==> src/rtl/addsub_serial.sv <==
// Slice-serial adder/subtractor: processes SLICE bits per cycle, LSB slice first,
// with unsigned/signed overflow detection and optional saturation.
module addsub_serial #(
  parameter int WIDTH = 32,
  parameter int SLICE = 8
) (
  input  logic             clk,
  input  logic             rst,
  input  logic             in_valid,
  output logic             in_ready,
  input  logic [WIDTH-1:0] A,
  input  logic [WIDTH-1:0] B,
  input  logic             D,
  input  logic             Si,
  input  logic             Cin,
  input  logic             Sat,
  output logic             out_valid,
  input  logic             out_ready,
  output logic [WIDTH-1:0] S,
  output logic             Cout,
  output logic             V,
  output logic             So,
  output logic             Z
);

  localparam int NSLICE = WIDTH / SLICE;
  localparam int CW     = (NSLICE > 1) ? $clog2(NSLICE) : 1;

  typedef enum logic [1:0] {IDLE, BUSY, DONE} state_t;

  state_t           state, state_nxt;
  logic [WIDTH-1:0] a_sh, b_sh, res;
  logic [CW-1:0]    cnt;
  logic             carry, d_r, si_r, sat_r;
  logic             last;
  logic [SLICE:0]   slice_sum;
  logic [WIDTH-1:0] s_raw, sat_val, s_final;
  logic             raw_v;

  assign last = (cnt == CW'(NSLICE - 1));

  always_ff @(posedge clk) begin
    if (rst) state <= IDLE;
    else     state <= state_nxt;
  end

  always_comb begin
    state_nxt = state;
    case (state)
      IDLE:    if (in_valid) state_nxt = BUSY;
      BUSY:    if (last) state_nxt = DONE;
      DONE:    if (out_ready) state_nxt = IDLE;
      default: state_nxt = IDLE;
    endcase
  end

  always_comb begin
    in_ready  = (state == IDLE) && !rst;
    out_valid = (state == DONE);
  end

  // b_sh already holds ~B for subtract, so the slice adder only ever adds.
  always_comb begin
    slice_sum = {1'b0, a_sh[SLICE-1:0]} + {1'b0, b_sh[SLICE-1:0]} + {{SLICE{1'b0}}, carry};
    s_raw = res;
    s_raw[WIDTH-1 -: SLICE] = slice_sum[SLICE-1:0];
    if (si_r)
      raw_v = (a_sh[SLICE-1] == b_sh[SLICE-1]) && (slice_sum[SLICE-1] != a_sh[SLICE-1]);
    else
      raw_v = d_r ? ~slice_sum[SLICE] : slice_sum[SLICE];
    if (!si_r)
      sat_val = d_r ? '0 : '1;
    else if (a_sh[SLICE-1])
      sat_val = {1'b1, {(WIDTH-1){1'b0}}};
    else
      sat_val = {1'b0, {(WIDTH-1){1'b1}}};
    s_final = (sat_r && raw_v) ? sat_val : s_raw;
  end

  // On the last slice a_sh holds A's top slice, so its MSB is the registered sign of A.
  always_ff @(posedge clk) begin
    if (rst) begin
      a_sh  <= '0;
      b_sh  <= '0;
      res   <= '0;
      cnt   <= '0;
      carry <= 1'b0;
      d_r   <= 1'b0;
      si_r  <= 1'b0;
      sat_r <= 1'b0;
      S     <= '0;
      Cout  <= 1'b0;
      V     <= 1'b0;
      So    <= 1'b0;
      Z     <= 1'b0;
    end else if (in_valid && in_ready) begin
      a_sh  <= A;
      b_sh  <= D ? ~B : B;
      carry <= D ? 1'b1 : Cin;
      d_r   <= D;
      si_r  <= Si;
      sat_r <= Sat;
      cnt   <= '0;
    end else if (state == BUSY) begin
      a_sh  <= a_sh >> SLICE;
      b_sh  <= b_sh >> SLICE;
      carry <= slice_sum[SLICE];
      res[cnt*SLICE +: SLICE] <= slice_sum[SLICE-1:0];
      cnt   <= cnt + 1'b1;
      if (last) begin
        S    <= s_final;
        Cout <= slice_sum[SLICE];
        V    <= raw_v;
        So   <= s_final[WIDTH-1];
        Z    <= (s_final == '0);
      end
    end
  end

endmodule

==> config.mk <==
export PLATFORM = asap7
export DESIGN_NAME = addsub_serial
export DESIGN_NICKNAME = d
export VERILOG_FILES = /design/src/rtl/addsub_serial.sv
export SDC_FILE = /design/constraint.sdc
export NUM_CORES = 1
export LEC_CHECK = 0
export BUFFER_PORTS_ARGS = -buffer_cell BUFx2_ASAP7_75t_R
export CORE_MARGIN = 1
export CORE_UTILIZATION = 54
export CORNER = TC
export CTS_BUF_LIST = BUFx8_ASAP7_75t_R
export CTS_CLUSTER_SIZE = 25
export DETAILED_ROUTE_END_ITERATION = 16
export PLACE_DENSITY = 0.8
export SKIP_LAST_GASP = 1
export SLEW_MARGIN = 20
export SYNTH_ARGS = -nofsm -noshare
export SYNTH_HDL_FRONTEND = slang
export SYNTH_SLANG_ARGS = --single-unit
==> constraint.sdc <==
# times in ps, capacitances in fF
create_clock -name clk -period 390 [get_ports clk]
set_clock_uncertainty 15 [all_clocks]
set_input_delay 78 -clock clk [delete_from_list [all_inputs] [get_ports clk]]
set_output_delay 78 -clock clk [all_outputs]
set_load 0.5 [all_outputs]
=== Word level (Yosys, flattened, before mapping) ===
Index checks and enable logic that the tools add are counted.

* Register bits after elaboration: 140
* Output and inout bits: 38
* Word-level logic and storage cells: 62

* Add/subtract/negate cells: 4
* Eq/ne operators: 8
* Shift operators: 2
* Multiplexer cells: 19
* Bitwise logic cells: 3
* Reductions and logical operators: 12

{| class="wikitable"
|+ Operators with widths
! cell !! count
|-
| 2-to-1 mux 32 bit || 9
|-
| negator 5 -> 34 bit || 1
|-
| variable shift 8 x 34 -> 32 bit, first input constant || 1
|-
| indexed part select 8 x 34 -> 32 bit || 1
|-
| bitwise mux 32 bit || 1
|-
| logical NOT 32 bit || 1
|-
| inverter 32 bit || 1
|-
| adder 8 x 8 -> 9 bit || 1
|-
| adder 9 x 1 -> 9 bit || 1
|-
| 2-to-1 mux 2 bit || 3
|-
| one-hot mux 2 bit (3 select lines) || 1
|-
| AND reduction 3 bit || 2
|-
| 2-to-1 mux 1 bit || 5
|-
| == test 2 bit, second input constant || 2
|-
| logical AND 1 bit || 4
|-
| != test 2 bit, second input constant || 2
|-
| adder 2 x 1 -> 2 bit, second input constant || 1
|-
| == test 2 x 1 -> 1 bit, second input constant || 1
|-
| logical NOT 2 bit || 1
|-
| != test 2 x 1 -> 1 bit, second input constant || 1
|-
| inverter 1 bit || 2
|-
| AND reduction 2 bit || 1
|-
| nonzero test 2 bit || 1
|-
| OR reduction 2 bit || 1
|-
| other kinds (3) || 3
|}

=== Longest topological paths before layout ===
* Word-level depth: 8
* Depth in mapped cells: 12

=== Least setup slack after synthesis ===
Ideal clock, no wire load.

* Path kind: reg2reg
* Start: register a_sh[0]
* End: register S[25]
* Library setup time: 20.1 ps
* Arrival: 396.2 ps
* Slack: -41.3 ps
* Stages on the path, launching flop included: 12
* Period minus slack after synthesis: 431.3 ps
* Cells stage by stage: DFFHQNx1 > FAx1 > FAx1 > MAJx2 > MAJx2 > OA211x2 > XNOR2x1 > AND2x4 > OA31x2 > BUFx2 > OAI21x1 > OA211x2

* Word-level cells in the longest chain between the ends: 7

{| class="wikitable"
|+ RTL lines
! item !! RTL line !! RTL
|-
| start: declaration || 32 || <nowiki>logic [WIDTH-1:0] a_sh, b_sh, res;</nowiki>
|-
| start signal: assignment || 105 || <nowiki>a_sh <= a_sh >> SLICE;</nowiki>
|-
| adder 8 x 8 -> 9 bit (*) || 64 || <nowiki>slice_sum = {1'b0, a_sh[SLICE-1:0]} + {1'b0, b_sh[SLICE-1:0]} + {{SLICE{1'b0}}, carry};</nowiki>
|-
| adder 9 x 1 -> 9 bit (*) || 64 ||
|-
| != test 1 bit or inverter 1 bit (tied branches) || 68, 70 ||
|-
| logical AND 1 bit or 2-to-1 mux 1 bit (tied branches) || 68, 70 ||
|-
| 2-to-1 mux 1 bit || 67 || <nowiki>if (si_r)</nowiki>
|-
| logical AND 1 bit || 77 || <nowiki>s_final = (sat_r && raw_v) ? sat_val : s_raw;</nowiki>
|-
| 2-to-1 mux 32 bit (*) || 77 ||
|-
| end signal: assignment || 111 || <nowiki>S <= s_final;</nowiki>
|-
| end: declaration || 19 || <nowiki>output logic [WIDTH-1:0] S,</nowiki>
|}

Every way passes the cells marked *; elsewhere a longest branch is shown, timed or not.
A chain may end at the register's enable or synchronous reset.

=== Final worst setup path ===
* Start: register b_sh[0]
* End: register S[30]

* Word-level cells in the longest chain between the ends: 7

{| class="wikitable"
|+ RTL lines
! item !! RTL line !! RTL
|-
| start: declaration || 32 ||
|-
| start signal: assignment || 98 || <nowiki>b_sh <= D ? ~B : B;</nowiki>
|-
| start signal: assignment || 106 || <nowiki>b_sh <= b_sh >> SLICE;</nowiki>
|-
| adder 8 x 8 -> 9 bit (*) || 64 ||
|-
| adder 9 x 1 -> 9 bit (*) || 64 ||
|-
| != test 1 bit or inverter 1 bit (tied branches) || 68, 70 ||
|-
| logical AND 1 bit or 2-to-1 mux 1 bit (tied branches) || 68, 70 ||
|-
| 2-to-1 mux 1 bit || 67 ||
|-
| logical AND 1 bit || 77 ||
|-
| 2-to-1 mux 32 bit (*) || 77 ||
|}

Marked as above.

==> impl_metrics.csv <==
group,metric,value,unit
placed_design,routabilityCongestion,0.573,
logic_synthesis,ys_seq_area_share,39.7,%
floorplan,num_rows,49,
power_and_ir_drop,fin_total_pwr,0.928,mW
sta,timing.final.crit_share,111,%
floorplan,core_area,176,um2
detailed_routing,first_pass_iters,4,
clock_network,clk_pin_slew,16,ps
floorplan,pin_count,110,
detailed_routing,avgViaCountPerCell,7.32,
critical_path,cp_top_family,"adder cells",
logic_synthesis,synth_top_area_share,39.7,%
clock_network,htreeDepth,4,
critical_path,reg2reg_from,"b_sh[0]",
critical_path,path_max_fanout,6,
detailed_routing,drtIter0Drc,237,
clock_network,cts-hold-fix-buffers,0,
detailed_routing,vias,6804,
hold_path,hp-start,"Si",
logic_synthesis,ys_types,36,
final_layout,layout-drive-gt1-share,48.6,%
detailed_routing,post_drt_wl_per_cell,2.08,um
placed_design,io_buffers,109,
logic_synthesis,synth_flop_cell,"DFFHQNx1",
clock_network,cts-root-buf,"BUFx8",
global_routing,grt_max_degree,91,
critical_path,path_cells,"FAx1, FAx1, MAJx2, MAJx2, OA211x2, XNOR2x1, AND2x4, OA31x2, BUFx6f, BUFx6f, AOI221x1",
logic_synthesis,synth_area_leaders,"DFFHQNx1, OA21x2, OA211x2, XNOR2x2, BUFx2",
power_and_ir_drop,power.density,8370,nW/um2
logic_synthesis,yosysTopAreaCell,"DFFHQNx1",
sta,slew_violations,0,
sta,max_freq,2300,MHz
final_layout,final_nets,892,
logic_synthesis,ys_async_sr_fraction,0,%
placed_design,pre_cts_slack,-48.4,ps
logic_synthesis,avgSynthCellArea,0.136,um2
logic_synthesis,synthesis.nets,783,
global_routing,grt_pass1_wl,3050,um
detailed_routing,drc,0,
critical_path,worst-path-buf-inv,2,
logic_synthesis,yosys_warnings,1,
sta,worst_slack,-44.4,ps
sta,rsz0062_at_grt,"yes",
floorplan,start_util,54.7,%
clock_network,cts_tree,"done",
sta,min_period,434,ps
clock_network,cts_buffers,17,
clock_network,clock_latency,62,ps
global_routing,first_global_vias,6547,
hold_path,whs_endpoint,"si_r",
hold_path,min_path_type,"in -> reg",
run_status,outcome,"finished, violations left",
floorplan,die_height,15.3,um
clock_network,clock_sinks,131,
critical_path,end_kind,"register",
placed_design,dp_hpwl,1370,um
detailed_routing,detail_route.wirelength,1930,um
critical_path,cp-start-kind,"register",
final_layout,n_antenna_cell,0,
sta,setup_violations,33,
critical_path,reg2regPathDepth,11,
sta,slew-limit-headroom,50.0,%
clock_network,clock_path_buffers,2,
critical_path,r2r_setup_slack,-44,ps
global_routing,grt_overflow,0,
logic_synthesis,netlist_top_cells_count,"DFFHQNx1, INVx1, OA21x2, BUFx2, OA211x2",
critical_path,cp_slowest_cell,"DFFHQNx1",
sta,finalSetupTns,-1287,ps
critical_path,arrival,461,ps
critical_path,critical_path_class,"reg -> reg",
logic_synthesis,synth_area,96.2,um2
critical_path,critPathRequiredTime,417,ps
floorplan,die_x,15.3,um
critical_path,r2r-end,"S[30]",
global_routing,track_usage,10.2,%
hold_path,min_path_cells,2,
logic_synthesis,synth_cells,709,
logic_synthesis,ys_ff_latch,131,
final_layout,area_growth_syn_to_layout,15.3,%
sta,hold_ws,24.4,ps
run,drv_cap,0,
detailed_routing,final_antenna_net_count,0,
critical_path,slowest_delay,61,ps
power_and_ir_drop,vdd_ir_drop_max,3.02,mV
sta,hold_violations,0,
sta,tightest_slew,160,ps
floorplan,dieArea,236,um2
power_and_ir_drop,p_leak,107,nW
run_status,violations,"negative setup slack",
logic_synthesis,yosysMostFrequentCell,"DFFHQNx1",
==> routing by layer <==
layer  vias to the layer above  global-route usage [%]  wire, um
M7                           -                       0         0
M6                           0                       0         0
M5                           0                    2.96        65
M4                          89                    3.41       184
M3                         418                    21.5       999
M2                        3628                    21.6       682
M1                        2669                       -         -
==> worst reg2reg max path: stages, from the launching register on <==
cell	delay, ps
DFFHQNx1	61
FAx1	46
FAx1	34
MAJx2	36
MAJx2	29
OA211x2	36
XNOR2x1	26
AND2x4	27
OA31x2	35
BUFx6f	27
BUFx6f	26
AOI221x1	16
==> cells in the final DEF, fill, tap and decap left out, types with 2 or more instances in the layout <==
| cell | synthesis | routed |
|---|---|---|
| DFFHQNx1 | 131 | 131 |
| BUFx2 | 57 | 109 |
| INVx1 | 74 | 73 |
| OA21x2 | 64 | 64 |
| OA211x2 | 55 | 55 |
| NOR2x1 | 42 | 42 |
| NAND2x1 | 39 | 39 |
| XNOR2x2 | 36 | 36 |
| BUFx3 | 3 | 34 |
| OAI21x1 | 32 | 32 |
| AND3x1 | 28 | 28 |
| OA22x2 | 26 | 26 |
| AO32x1 | 24 | 24 |
| BUFx8 | 0 | 19 |
| OR3x1 | 16 | 16 |
| AO21x1 | 14 | 14 |
| AND2x2 | 13 | 13 |
| BUFx6f | 1 | 9 |
| MAJx2 | 7 | 7 |
| XOR2x2 | 6 | 6 |
| OR2x2 | 5 | 5 |
| AOI221x1 | 5 | 5 |
| AND4x1 | 5 | 5 |
| INVx3 | 0 | 5 |
| INVx2 | 0 | 4 |
| XNOR2x1 | 3 | 3 |
| OR4x1 | 3 | 3 |
| AOI211x1 | 3 | 3 |
| AND5x1 | 3 | 3 |
| INVx4 | 0 | 3 |
| AND2x4 | 2 | 2 |
| OA31x2 | 2 | 2 |
| AOI21x1 | 2 | 2 |
| FAx1 | 2 | 2 |
==> cell families (layout without fill, tap and decap cells) <==
family	count (synthesis)	after routing	share of synthesized area, %
fa+ha+maj	9	9	1.38
flops	131	131	39.7
simple gates	158	158	14.8
xor+xnor	45	45	7.55
buf+inv	136	258	8.38
compound gates	230	230	28.2
==> where the power goes <==
part | total [mW] | internal [mW] | switching [mW] | leakage (nW)
sequential | 0.436 | 0.422 | 0.0142 | 29.0
combinational | 0.155 | 0.0806 | 0.0743 | 72.4
clock | 0.337 | 0.178 | 0.160 | 5.66
==> how the worst max path moves through the flow <==
stage,start,end,cells after the start
2_1_floorplan,b_sh[0],S[25],12
3_3_place_gp,b_sh[0],Z,11
3_5_place_dp,b_sh[0],S[4],11
4_1_cts,carry,S[24],11
5_1_grt,b_sh[0],S[24],11
6_report,b_sh[0],S[30],11
==> flip-flops by register name, summed over array words and instances (netlist names), 2 cells and up <==
name and count:
S 32, a_sh 32, b_sh 32, res 24
cnt 2, state 2
==> layout make-up <==
| class | instances | area [um2] |
|---|---|---|
| multi-input cells | 442 | 50.1 |
| fillers | 859 | 64.8 |
| clock buffers | 19 | 3.32 |
| repair buffers | 152 | 12.2 |
| well taps | 98 | 2.86 |
| inverters | 74 | 3.25 |
| flip-flops and latches | 131 | 38.2 |
| clock inverters | 13 | 1.02 |
==> repair_timing <==
| action | CTS | global route |
|---|---|---|
| gates resized for setup | 9 | 0 |
| hold endpoints to repair | 0 | 0 |
| setup buffers | 1 | 1 |
| pin swaps | 4 | 3 |
| gates cloned | 3 | 0 |
| endpoints found under the setup margin | 33 | 34 |
==> per-stage QoR <==
step	util (%)	instance area, um2	std cells
final	63.1	111	929
after floorplan	-	96.4	709
after global routing	63.1	111	929
after global placement	60.2	106	892
after CTS	63.1	111	928
after detailed placement	60.2	106	892
No activity file was read; power rests on OpenSTA's default activity.
